$ cat src/rtl/pc_seq_ctrl.sv
// rtl/pc_seq_ctrl.sv - multi-cycle sequencing FSM for the PC/TempPC/IR datapath
module pc_seq_ctrl #(
  parameter int MDU_TIMEOUT = 64,
  parameter int CNT_W       = 32
) (
  input  logic             clk,
  input  logic             reset,
  input  logic             run,
  input  logic             imem_ready,
  input  logic             dmem_ready,
  input  logic [2:0]       op_class,
  input  logic             br_taken,
  input  logic             mdu_done,
  output logic             ir_we,
  output logic             temppc_we,
  output logic             pc_we,
  output logic [2:0]       pc_sel,
  output logic             dmem_req,
  output logic             dmem_we,
  output logic             rf_we,
  output logic             mdu_start,
  output logic             exc_req,
  output logic [2:0]       state,
  output logic [CNT_W-1:0] instr_count
);

  localparam logic [2:0] S_IF   = 3'd0;
  localparam logic [2:0] S_ID   = 3'd1;
  localparam logic [2:0] S_EX   = 3'd2;
  localparam logic [2:0] S_MEM  = 3'd3;
  localparam logic [2:0] S_WB   = 3'd4;
  localparam logic [2:0] S_MDU  = 3'd5;
  localparam logic [2:0] S_HALT = 3'd6;

  localparam logic [2:0] OP_ALU    = 3'd0;
  localparam logic [2:0] OP_LOAD   = 3'd1;
  localparam logic [2:0] OP_STORE  = 3'd2;
  localparam logic [2:0] OP_BRANCH = 3'd3;
  localparam logic [2:0] OP_JUMP   = 3'd4;
  localparam logic [2:0] OP_JR     = 3'd5;
  localparam logic [2:0] OP_MULDIV = 3'd6;
  localparam logic [2:0] OP_EXC    = 3'd7;

  localparam logic [2:0] SEL_PC4 = 3'd0;
  localparam logic [2:0] SEL_BR  = 3'd1;
  localparam logic [2:0] SEL_J   = 3'd2;
  localparam logic [2:0] SEL_RS  = 3'd3;
  localparam logic [2:0] SEL_EXC = 3'd4;

  localparam int         TW      = (MDU_TIMEOUT > 2) ? $clog2(MDU_TIMEOUT) : 1;
  localparam logic [TW-1:0] TO_LAST = TW'(MDU_TIMEOUT - 1);

  logic [2:0]       state_q, state_d;
  logic [2:0]       op_q;
  logic [TW-1:0]    to_cnt;
  logic [CNT_W-1:0] count_q;
  logic             retire;

  logic ir_we_c, temppc_we_c, pc_we_c, dmem_req_c, dmem_we_c, rf_we_c, mdu_start_c, exc_req_c;
  logic [2:0] pc_sel_c;

  always_comb begin
    state_d     = state_q;
    retire      = 1'b0;
    ir_we_c     = 1'b0;
    temppc_we_c = 1'b0;
    pc_we_c     = 1'b0;
    pc_sel_c    = SEL_PC4;
    dmem_req_c  = 1'b0;
    dmem_we_c   = 1'b0;
    rf_we_c     = 1'b0;
    mdu_start_c = 1'b0;
    exc_req_c   = 1'b0;
    case (state_q)
      S_IF: begin
        if (!run) begin
          state_d = S_HALT;
        end else if (imem_ready) begin
          ir_we_c     = 1'b1;
          temppc_we_c = 1'b1;
          pc_we_c     = 1'b1;
          state_d     = S_ID;
        end
      end
      S_ID: state_d = S_EX;
      S_EX: begin
        case (op_q)
          OP_ALU:            state_d = S_WB;
          OP_LOAD, OP_STORE: state_d = S_MEM;
          OP_BRANCH: begin
            if (br_taken) begin
              pc_we_c  = 1'b1;
              pc_sel_c = SEL_BR;
            end
            retire  = 1'b1;
            state_d = S_IF;
          end
          OP_JUMP, OP_JR: begin
            pc_we_c  = 1'b1;
            pc_sel_c = (op_q == OP_JUMP) ? SEL_J : SEL_RS;
            rf_we_c  = 1'b1;
            retire   = 1'b1;
            state_d  = S_IF;
          end
          OP_MULDIV: begin
            mdu_start_c = 1'b1;
            state_d     = S_MDU;
          end
          default: begin
            exc_req_c = 1'b1;
            pc_we_c   = 1'b1;
            pc_sel_c  = SEL_EXC;
            state_d   = S_IF;
          end
        endcase
      end
      S_MEM: begin
        dmem_req_c = 1'b1;
        dmem_we_c  = (op_q == OP_STORE);
        if (dmem_ready) begin
          retire  = (op_q == OP_STORE);
          state_d = (op_q == OP_STORE) ? S_IF : S_WB;
        end
      end
      S_WB: begin
        rf_we_c = 1'b1;
        retire  = 1'b1;
        state_d = S_IF;
      end
      S_MDU: begin
        // A late mdu_done on the final allowed cycle still counts as success.
        if (mdu_done) begin
          retire  = 1'b1;
          state_d = S_IF;
        end else if (to_cnt == TO_LAST) begin
          exc_req_c = 1'b1;
          pc_we_c   = 1'b1;
          pc_sel_c  = SEL_EXC;
          state_d   = S_IF;
        end
      end
      S_HALT: begin
        if (run) state_d = S_IF;
      end
      default: state_d = S_IF;
    endcase
  end

  always_ff @(posedge clk or negedge reset) begin
    if (!reset) begin
      state_q <= S_IF;
      op_q    <= OP_ALU;
      to_cnt  <= '0;
      count_q <= '0;
    end else begin
      state_q <= state_d;
      if (state_q == S_ID) op_q <= op_class;
      if (state_q == S_EX && op_q == OP_MULDIV) to_cnt <= '0;
      else if (state_q == S_MDU) to_cnt <= to_cnt + TW'(1);
      if (retire) count_q <= count_q + CNT_W'(1);
    end
  end

  // Strobes are masked by reset directly so none outlives an abort.
  assign ir_we       = ir_we_c & reset;
  assign temppc_we   = temppc_we_c & reset;
  assign pc_we       = pc_we_c & reset;
  assign pc_sel      = reset ? pc_sel_c : SEL_PC4;
  assign dmem_req    = dmem_req_c & reset;
  assign dmem_we     = dmem_we_c & reset;
  assign rf_we       = rf_we_c & reset;
  assign mdu_start   = mdu_start_c & reset;
  assign exc_req     = exc_req_c & reset;
  assign state       = state_q;
  assign instr_count = count_q;

endmodule

$ cat config.mk
export PLATFORM = ihp-sg13g2
export DESIGN_NAME = pc_seq_ctrl
export DESIGN_NICKNAME = d
export VERILOG_FILES = /design/src/rtl/pc_seq_ctrl.sv
export SDC_FILE = /design/constraint.sdc
export NUM_CORES = 1
export LEC_CHECK = 0
export ABC_CLOCK_PERIOD_IN_PS = 1600
export BUFFER_PORTS_ARGS = -buffer_cell sg13g2_buf_2
export CAP_MARGIN = 30
export CORE_ASPECT_RATIO = 1.5
export CORE_UTILIZATION = 42
export CTS_CLUSTER_DIAMETER = 150
export CTS_CLUSTER_SIZE = 7
export DETAILED_ROUTE_END_ITERATION = 8
export PLACE_DENSITY = 0.65
export SETUP_SLACK_MARGIN = 0.2
export SLEW_MARGIN = 20
export SYNTH_ARGS = -nofsm -noshare
export SYNTH_HDL_FRONTEND = slang
export SYNTH_SLANG_ARGS = --single-unit
$ cat constraint.sdc
create_clock -name clk -period 1.6 [get_ports clk]
set_input_delay 0.08 -clock clk [delete_from_list [all_inputs] [get_ports clk]]
set_output_delay 0.08 -clock clk [all_outputs]
set_load 0.005 [all_outputs]
$ cat ihp-sg13g2_excerpts/config.mk
# Excerpt of ihp-sg13g2/config.mk
# The design's config.mk overrides what is set with ?=.
export DONT_USE_CELLS += \
sg13g2_lgcp_1 \
sg13g2_sighold \
sg13g2_slgcp_1 \
sg13g2_dfrbp_2
export CORE_MARGIN ?= 17.5
export PLACE_DENSITY ?= 0.65
export MIN_ROUTING_LAYER    ?= Metal2
export MAX_ROUTING_LAYER    ?= Metal5
$ cat ihp-sg13g2_excerpts/tech.lef
# Excerpt of ihp-sg13g2/lef/sg13g2_tech.lef
LAYER Metal1
  TYPE ROUTING ;
  DIRECTION HORIZONTAL ;
  PITCH 0.42 ;
  WIDTH 0.16 ;
END Metal1
LAYER Metal2
  TYPE ROUTING ;
  DIRECTION VERTICAL ;
  PITCH 0.48 ;
  WIDTH 0.20 ;
END Metal2
LAYER Metal3
  TYPE ROUTING ;
  DIRECTION HORIZONTAL ;
  PITCH 0.42 ;
  WIDTH 0.20 ;
END Metal3
LAYER Metal4
  TYPE ROUTING ;
  DIRECTION VERTICAL ;
  PITCH 0.48 ;
  WIDTH 0.20 ;
END Metal4
LAYER Metal5
  TYPE ROUTING ;
  DIRECTION HORIZONTAL ;
  PITCH 0.42 ;
  WIDTH 0.20 ;
END Metal5
# Excerpt of ihp-sg13g2/lef/sg13g2_stdcell.lef
SITE CoreSite
  CLASS CORE ;
  SIZE 0.48 BY 3.78 ;
END CoreSite
$ cat ihp-sg13g2_excerpts/setRC.tcl
# Excerpt of ihp-sg13g2/setRC.tcl
# Resistance in kohm and capacitance in pF, per um of wire. Final timing uses extracted values instead.
set_layer_rc -layer Metal2 -resistance 2.53519E-03 -capacitance 1.69121E-04
set_layer_rc -layer Metal3 -resistance 1.54329E-03 -capacitance 1.82832E-04
set_layer_rc -layer Metal4 -resistance 6.31424E-04 -capacitance 1.66454E-04
set_layer_rc -layer Metal5 -resistance 6.84051E-04 -capacitance 8.57431E-05
set_wire_rc -signal -resistance 2.07259E-03 -capacitance 1.73072E-04
set_wire_rc -clock -resistance 2.48603E-03 -capacitance 1.44812E-04
$ cat ihp-sg13g2_excerpts/cells.lib
/* Excerpt of the cell library that the flow read, with its values unchanged. It holds, for a
   selection of cell families, the type with the most total area after synthesis. It also covers
   part of the worst setup path after layout. Delay tables are given for some arcs of that path.
   Further tables are examples, with their first few index points only. Other cells, attributes and
   tables are omitted. */
/* ihp-sg13g2/lib/sg13g2_stdcell_typ_1p20V_25C.lib */
library (sg13g2_stdcell_typ_1p20V_25C) {
  delay_model : table_lookup;
  capacitive_load_unit (1,pf);
  leakage_power_unit : "1pW";
  time_unit : "1ns";
  voltage_unit : "1V";
  input_threshold_pct_fall : 50;
  input_threshold_pct_rise : 50;
  nom_temperature : 25;
  nom_voltage : 1.2;
  output_threshold_pct_fall : 50;
  output_threshold_pct_rise : 50;
  slew_lower_threshold_pct_fall : 20;
  slew_lower_threshold_pct_rise : 20;
  slew_upper_threshold_pct_fall : 80;
  slew_upper_threshold_pct_rise : 80;
  operating_conditions (sg13g2_stdcell_typ_1p20V_25C) {
    process : 1;
    temperature : 25;
    voltage : 1.2;
  }
  lu_table_template (TIMING_DELAY_7x7ds1) {
    variable_1 : input_net_transition;
    variable_2 : total_output_net_capacitance;
  }
  power_lut_template (passive_POWER_7x1ds1) {
    variable_1 : input_transition_time;
  }
  cell (sg13g2_buf_4) {
    area : 14.5152;
    pin (X) {
      direction : "output";
      function : "A";
      max_capacitance : 1.2;
      timing () {
        related_pin : "A";
        timing_sense : positive_unate;
        timing_type : combinational;
        cell_fall (TIMING_DELAY_7x7ds1) {
          index_1 ("0.0186, 0.0966, 0.174, 0.3294, 0.6408, 1.263, 2.5074");
          index_2 ("0.001, 0.0936, 0.156, 0.2592, 0.432, 0.72, 1.2");
          values ( \
            "0.0624446, 0.126646, 0.162059, 0.219971, 0.3164, 0.47678, 0.744084", \
            "0.0998451, 0.165055, 0.200625, 0.258456, 0.354944, 0.515315, 0.782426", \
            "0.124525, 0.191821, 0.227359, 0.285247, 0.381483, 0.541902, 0.809068", \
            "0.159644, 0.231784, 0.267445, 0.325087, 0.421314, 0.581694, 0.848629", \
            "0.206049, 0.287523, 0.324136, 0.381138, 0.476863, 0.636349, 0.903047", \
            "0.260422, 0.356317, 0.393672, 0.451581, 0.546171, 0.704788, 0.970741", \
            "0.316414, 0.433542, 0.476436, 0.536923, 0.632485, 0.792146, 1.05667" \
          );
        }
      }
    }
    pin (A) {
      direction : "input";
      capacitance : 0.00370215;
    }
  }
  cell (sg13g2_dfrbpq_1) {
    area : 48.9888;
    cell_leakage_power : 510.516;
    pin (Q) {
      direction : "output";
      function : "IQ";
      max_capacitance : 0.3;
    }
    pin (CLK) {
      direction : "input";
      capacitance : 0.00276968;
      internal_power () {
        rise_power (passive_POWER_7x1ds1) {
          index_1 ("0.0186, 0.0966");
          values ( \
            "0.0110468, 0.0106605" \
          );
        }
      }
    }
    pin (D) {
      direction : "input";
      capacitance : 0.00141962;
    }
    pin (RESET_B) {
      direction : "input";
      capacitance : 0.00508666;
    }
    ff (IQ,IQN) {
      clear : "RESET_B'";
      clocked_on : "CLK";
      next_state : "D";
    }
  }
  cell (sg13g2_nand2_1) {
    area : 7.2576;
    cell_leakage_power : 81.2456;
    pin (Y) {
      direction : "output";
      function : "!(A*B)";
      max_capacitance : 0.3;
    }
    pin (A) {
      direction : "input";
      capacitance : 0.00288593;
    }
    pin (B) {
      direction : "input";
      capacitance : 0.00297812;
    }
  }
  cell (sg13g2_nand2_2) {
    area : 10.8864;
    pin (Y) {
      direction : "output";
      function : "!(A*B)";
      max_capacitance : 0.6;
      timing () {
        related_pin : "B";
        timing_sense : negative_unate;
        timing_type : combinational;
        cell_fall (TIMING_DELAY_7x7ds1) {
          index_1 ("0.0186, 0.0966, 0.174, 0.3294, 0.6408, 1.263, 2.5074");
          index_2 ("0.001, 0.0468, 0.078, 0.1296, 0.216, 0.36, 0.6");
          values ( \
            "0.0335398, 0.133185, 0.199677, 0.309473, 0.493418, 0.799786, 1.31017", \
            "0.0573555, 0.170153, 0.237361, 0.347459, 0.53152, 0.838136, 1.34871", \
            "0.0707263, 0.201703, 0.271956, 0.383336, 0.567648, 0.874229, 1.38559", \
            "0.0874377, 0.253501, 0.332187, 0.450887, 0.638709, 0.946017, 1.45676", \
            "0.109149, 0.33448, 0.431088, 0.567201, 0.771483, 1.08904, 1.60204", \
            "0.141235, 0.454795, 0.580609, 0.752435, 0.993675, 1.34648, 1.8855", \
            "0.190172, 0.620193, 0.797667, 1.02807, 1.33693, 1.76615, 2.37824" \
          );
        }
      }
    }
    pin (A) {
      direction : "input";
      capacitance : 0.00559162;
    }
    pin (B) {
      direction : "input";
      capacitance : 0.00571313;
    }
  }
  cell (sg13g2_nor2_1) {
    area : 7.2576;
    cell_leakage_power : 82.9235;
    pin (Y) {
      direction : "output";
      function : "!(A+B)";
      max_capacitance : 0.3;
    }
    pin (A) {
      direction : "input";
      capacitance : 0.00304068;
    }
    pin (B) {
      direction : "input";
      capacitance : 0.00291906;
    }
  }
  cell (sg13g2_xnor2_1) {
    area : 14.5152;
    cell_leakage_power : 194.767;
    pin (Y) {
      direction : "output";
      function : "!(A^B)";
      max_capacitance : 0.3;
    }
    pin (A) {
      direction : "input";
      capacitance : 0.00562179;
    }
    pin (B) {
      direction : "input";
      capacitance : 0.00508831;
    }
  }
}
# Word-level counts from Yosys, hierarchy flattened
# Index checks and enable logic that the tools add are counted.
[word_totals] register_bits=44 out_inout_bits=46 inputBits=10 word_cells=78
[classes] muxes=38 n_eq_ne=17 n_reduce_logical=10 bitwise_logic=7 addsub=2
[op_table] operator="$add A32 B1 Y32 const B" n=1
[op_table] operator="$mux W3" n=10
[op_table] operator="$eq A3 B3 Y1 const B" n=6
[op_table] operator="$pmux W3 S3" n=2
[op_table] operator="$pmux W3 S6" n=1
[op_table] operator="$mux W1" n=17
[op_table] operator="$eq A3 B2 Y1 const B" n=4
[op_table] operator="$mux W6" n=2
[op_table] operator="$and A1 B1 Y1" n=7
[op_table] operator="$reduce_or A7 Y1" n=1
[op_table] operator="$add A6 B1 Y6 const B" n=1
[op_table] operator="$eq A3 B1 Y1 const B" n=2
[op_table] operator="$eq A6 B6 Y1 const B" n=1
[op_table] operator="$logic_not A3 Y1" n=2
[op_table] operator="$ne A3 B3 Y1 const B" n=2
[op_table] operator="$pmux W1 S2" n=3
[op_table] operator="$pmux W3 S2" n=1
[op_table] operator="$ne A2 B2 Y1 const B" n=2
[op_table] operator="$pmux W1 S4" n=1
[op_table] operator="$reduce_and A4 Y1" n=1
[op_table] operator="$reduce_or A2 Y1" n=2
[op_table] operator="$reduce_or A4 Y1" n=1
[op_table] operator="$pmux W1 S3" n=1
[op_table] operator="$reduce_or A3 Y1" n=1
[op_table] operator="other kinds (2)" n=2

# Depth between registers and ports, before layout
[logic_depth] ltp_word=5 depth_mapped=9 ltp_nobuf=6

# Worst setup path after synthesis
# OpenSTA, ideal clock, no wires.
[synth_path] path_type="reg-to-reg" from="reg state_q[0] (netlist: state[0])" to="reg count_q[24] (netlist: instr_count[24])" path_buffers=2 stages_incl_launch_ff=9 setup_slack_ps=288 t_arrival_ps=1189 setup_time_ps=123 path_cell_list="dfrbpq_1 -> buf_8 -> nand3b_1 -> nor4_2 -> a221oi_1 -> buf_4 -> nor3_2 -> nand4_1 -> xnor2_1"
[synth_between] elab_chain_cells=2
[synth_rtl] element="start, declared" line="53" text="logic [2:0] state_q, state_d;"
[synth_rtl] element="start signal, assigned" line="156" text="state_q <= state_d;"
[synth_rtl] element="$eq A3 B3 Y1 / $eq A3 B2 Y1 (equally long branches)" line="74" text="case (state_q)"
[synth_rtl] element="$pmux W1 S4 (*)" line="74"
[synth_rtl] element="end signal, assigned" line="160" text="if (retire) count_q <= count_q + CNT_W'(1);"
[synth_rtl] element="end, declared" line="56" text="logic [CNT_W-1:0] count_q;"
# Mark *: on every way between the ends. The rest lies on a longest branch, timed or not.
# A chain may end at the register's enable or synchronous reset.

# Worst setup path after layout
[layout_path] from="reg count_q[3] (netlist: instr_count[3])" to="reg count_q[15] (netlist: instr_count[15])"
[layout_between] elab_chain_cells=1
[layout_rtl] element="$add A32 B1 Y32" line="160"
# No other way between the ends.

# Cells and area after synthesis, for the excerpt's cell types
[synth_cell_usage] cell="dfrbpq_1" n=44 area_um2=2155.5
[synth_cell_usage] cell="xnor2_1" n=25 area_um2=362.9
[synth_cell_usage] cell="nor2_1" n=22 area_um2=159.7
[synth_cell_usage] cell="nand2_1" n=19 area_um2=137.9
[synth_cell_usage] cell="buf_4" n=2 area_um2=29.0
[synth_cell_usage] cell="other types (25)" n=111 area_um2=1193.8
[synth_cell_usage] cell="total" n=223 area_um2=4038.8

# Worst setup path after layout, arc by arc
# With extracted wires. A load is pins plus wire; the timer also models wire resistance, so a delay can differ from the table's value at that load.
[layout_launch] path_type="reg-to-reg" launch_clk_at_ns=0.2256
[layout_arcs] cell="dfrbpq_2" arc="CLK -> Q" edge_in_out="rise -> rise" input_wire_delay_ns=0.0000 input_slew_ns=0.0437 fanout=4 output_load_pF=0.0234 arc_delay_ns=0.2145 out_arrival_ns=0.4401
[layout_arcs] cell="and4_2" arc="B -> X" edge_in_out="rise -> rise" input_wire_delay_ns=0.0003 input_slew_ns=0.0594 fanout=3 output_load_pF=0.0168 arc_delay_ns=0.2062 out_arrival_ns=0.6466
[layout_arcs] cell="and4_1" arc="A -> X" edge_in_out="rise -> rise" input_wire_delay_ns=0.0003 input_slew_ns=0.0668 fanout=2 output_load_pF=0.0151 arc_delay_ns=0.1846 out_arrival_ns=0.8316
[layout_arcs] cell="nand2_2" arc="B -> Y" edge_in_out="rise -> fall" input_wire_delay_ns=0.0002 input_slew_ns=0.0844 fanout=3 output_load_pF=0.0158 arc_delay_ns=0.0893 out_arrival_ns=0.9210
[layout_arcs] cell="buf_4" arc="A -> X" edge_in_out="fall -> fall" input_wire_delay_ns=0.0000 input_slew_ns=0.0774 fanout=2 output_load_pF=0.0110 arc_delay_ns=0.0976 out_arrival_ns=1.0187
[layout_arcs] cell="or2_2" arc="B -> X" edge_in_out="fall -> fall" input_wire_delay_ns=0.0001 input_slew_ns=0.0253 fanout=3 output_load_pF=0.0154 arc_delay_ns=0.1418 out_arrival_ns=1.1606
[layout_arcs] cell="nor3_1" arc="A -> Y" edge_in_out="fall -> rise" input_wire_delay_ns=0.0001 input_slew_ns=0.0498 fanout=1 output_load_pF=0.0066 arc_delay_ns=0.1370 out_arrival_ns=1.2977
[layout_arcs] cell="xnor2_1" arc="B -> Y" edge_in_out="rise -> rise" input_wire_delay_ns=0.0000 input_slew_ns=0.1290 fanout=1 output_load_pF=0.0019 arc_delay_ns=0.1120 out_arrival_ns=1.4098
[layout_path_end] t_arrival_ns=1.4098 required_ns=1.6982 setup_slack_ns=0.2884

==> metrics <==
status=completed; layout cell share with drive strength beyond 1=between 30 and 40%; Cells after Synth=approximately 220; Sw Share=between 20% and 30%; Metal4 wire length=approximately 180 µm; I/O Buffers=55; DIE AREA=roughly 0.018 mm²; I/O pins=56; Post-CTS Hold Fix Bufs=0; Filler cells=about 560; Metal3 WL=a little over 3000 µm; 1st-pass router iterations=4; slew margin rel.=a little over 90%; P&R area growth vs syn=21.7%; Comb pwr share=between 20% and 30%; DP HPWL=approximately 5700 µm; MaxCap Viol Count=0; ranking of synthesized cells by area=dfrbpq_1 53%, xnor2_1 9.0%, xor2_1 4.7%; Via density=just under 6; crit end category=flip-flop; wl on Metal2=between 4000 and 5000 µm; Final Hold Viols=0; Tightest Pin Transition=about 240 ps; Synth Register Bits=44; RSZ-0062 raised after global routing=false; Syn Std Cell Area=between 0.004 and 0.005 mm²; sequential power share=between 60% and 70%; setup TNS=0 ps; placed cell count=between 200 and 300; Initial Util=a little over two fifths; Cell Rows=31; switching pwr=759 µW; WHS Path Cells=2; DR iter-0 viols=~80; Final Instance Count excl. Fillers=about 310; Root Driver=buf_4; Final Util=roughly 53%; # Taps=0; Seq/Total Area, Yosys=between 50% and 60%; GRT Residual Overflow=0; hold_sp=op_class[0]; Clk Latency, worst-skew pair=230 ps; clock group share of total power=~14%; Sink Count=44; Yosys warnings=1; Int Pwr=about 2400 µW; reg2reg end=instr_count[15]; Design Power=about 3100 µW; power density cells=approximately 640 mW/mm²; worst hold slack=approximately 44 ps; Die X=between 100 and 150 µm; R2R depth=7; max-fanout violation count=0; top_reg_cell synth=dfrbpq_1; GPL Wtd Cong=between 0.5 and 0.6; gr usage total=under 10%; syn_area_per_cell=18.1 µm²; WL/cell=approximately 24 µm; antenna violations before repair=0; total CTS buffers=9; post-synthesis cell type count=30; Peak supply drop=5.92 mV; core area=between 0.009 and 0.01 mm²; endpoints failing setup=0; fin. max-slew vios=0; ANT cells=0; Yosys top cell area share=53.4%; fmax=about 0.76 GHz; CP required=roughly 1700 ps; vias in the first global route=about 1.8k; CTS Buffer Depth=2; first-pass GRT wire length=around 12,000 µm; H-tree levels=3; Layout Nets=320; R2R setup slack=just under 300 ps; Startpoint Class=flip-flop; Worst-path clk slew=approximately 40 ps; DIE HEIGHT=~160 µm; period utilization=just over 80%; detailed-route via count=about 1.8k; clk_skew=slightly below 4 ps; clock period minus worst slack=1310 ps; synth cell count leaders=44 x dfrbpq_1, 25 x xnor2_1, 22 x nor2_1, 19 x nand2_1, 13 x xor2_1; Hold Path End=op_q[0]; worst setup path class=reg2reg; Yosys top cell by area=dfrbpq_1; leak pwr=0.298 µW; Crit Path Max Fanout=4; FF-to-FF Start=instr_count[3]; Hold Crit Class=in2reg; largest net degree at the start of global routing=9; cell with the most instances after synthesis=dfrbpq_1; routed wire length=roughly 7500 µm; post-route ant nets=0; critical path arrival=approximately 1400 ps; DRC viols=0; CTS tree=done; syn_nets=233
[state kept, by name (all words and copies together) (netlist names)]
signal / count
instr_count: 32
op_q: 3
state: 3
to_cnt: 6
[stage by stage]
| step | area [µm²] | setup slack [ps] |
|---|---|---|
| final | 4910 | 288 |
| after global routing | 4910 | 190 |
| after CTS | 4780 | 188 |
| after detailed placement | 4570 | 130 |
| after global placement | 4570 | 139 |
| after floorplan | 4040 | 288 |
[worst max-delay path, stage by stage (launching register included)]
cell	delay (ps)
dfrbpq_2	210
and4_2	210
and4_1	180
nand2_2	90
buf_4	100
or2_2	140
nor3_1	140
xnor2_1	110
[timing repair]
action                                  4_1_cts  5_1_grt
pin swaps                                     2        5
setup buffers                                 4        8
gates cloned                                  0        0
gates resized for setup                       3       20
endpoints found under the setup margin       16       30
[worst max-delay path by stage]
| stage | cells past startpoint | from | endpoint |
|---|---|---|---|
| floorplan | 8 | state[0] | instr_count[24] |
| global placement | 7 | state[0] | instr_count[18] |
| detailed placement | 7 | state[1] | instr_count[18] |
| CTS | 7 | state[0] | instr_count[11] |
| global route | 7 | instr_count[5] | instr_count[15] |
| finish | 7 | instr_count[3] | instr_count[15] |
[routing by layer]
layer,part of all wire [%],GRT usage [%],vias to the layer above
Metal1,-,-,968
Metal2,56,15.9,810
Metal3,42,8.59,34
Metal4,2.3,0,0
Metal5,0,0,-
[power by group through the flow]
stage / Clock, µW / Combinational, µW / Sequential [µW]
after global routing: 505 / 838 / 1950
after global placement: 0 / 670 / 1920
final: 447 / 750 / 1930
after detailed placement: 0 / 675 / 1930
after CTS: 463 / 684 / 1910
after floorplan: 0 / 471 / 1880
[logic make-up (layout without fill, tap and decap cells)]
logic type | after synthesis | after routing | synth area share [%]
AO/OA/AOI/OAI | 17 | 17 | 4.36
XOR/XNOR | 38 | 38 | 13.7
buffers and inverters | 19 | 108 | 3.68
flip-flops | 44 | 44 | 53.4
multiplexers | 3 | 3 | 1.35
AND/OR/NAND/NOR | 102 | 102 | 23.6
[cell usage in the layout, fill, tap and decap left out, types with 2 or more instances in the layout]
cell type	n
and4_1	5
xnor2_1	25
buf_4	12
nand2_2	3
nand3b_1	4
nand2b_1	4
nand2_1	16
and2_1	2
buf_1	22
nor2_1	20
buf_2	57
and3_1	3
dfrbpq_1	37
nor3_2	3
nand3_1	10
nor2_2	2
a221oi_1	3
xor2_1	13
dfrbpq_2	7
and2_2	2
mux2_1	3
nor3_1	7
nand4_1	8
inv_1	16
nor2b_1	5
o21ai_1	5
nor2b_2	3
a21oi_1	7
[cell type report]
cell class	count	area (µm²)	share of cell area, %
clock inverters	4	21.8	0.443
repair buffers	83	744	15.1
inverters	12	65.3	1.33
clock buffers	9	131	2.66
multi-input cells	160	1780	36.3
flip-flops and latches	44	2170	44.1
Note: power is estimated with default switching activity, not from simulation.
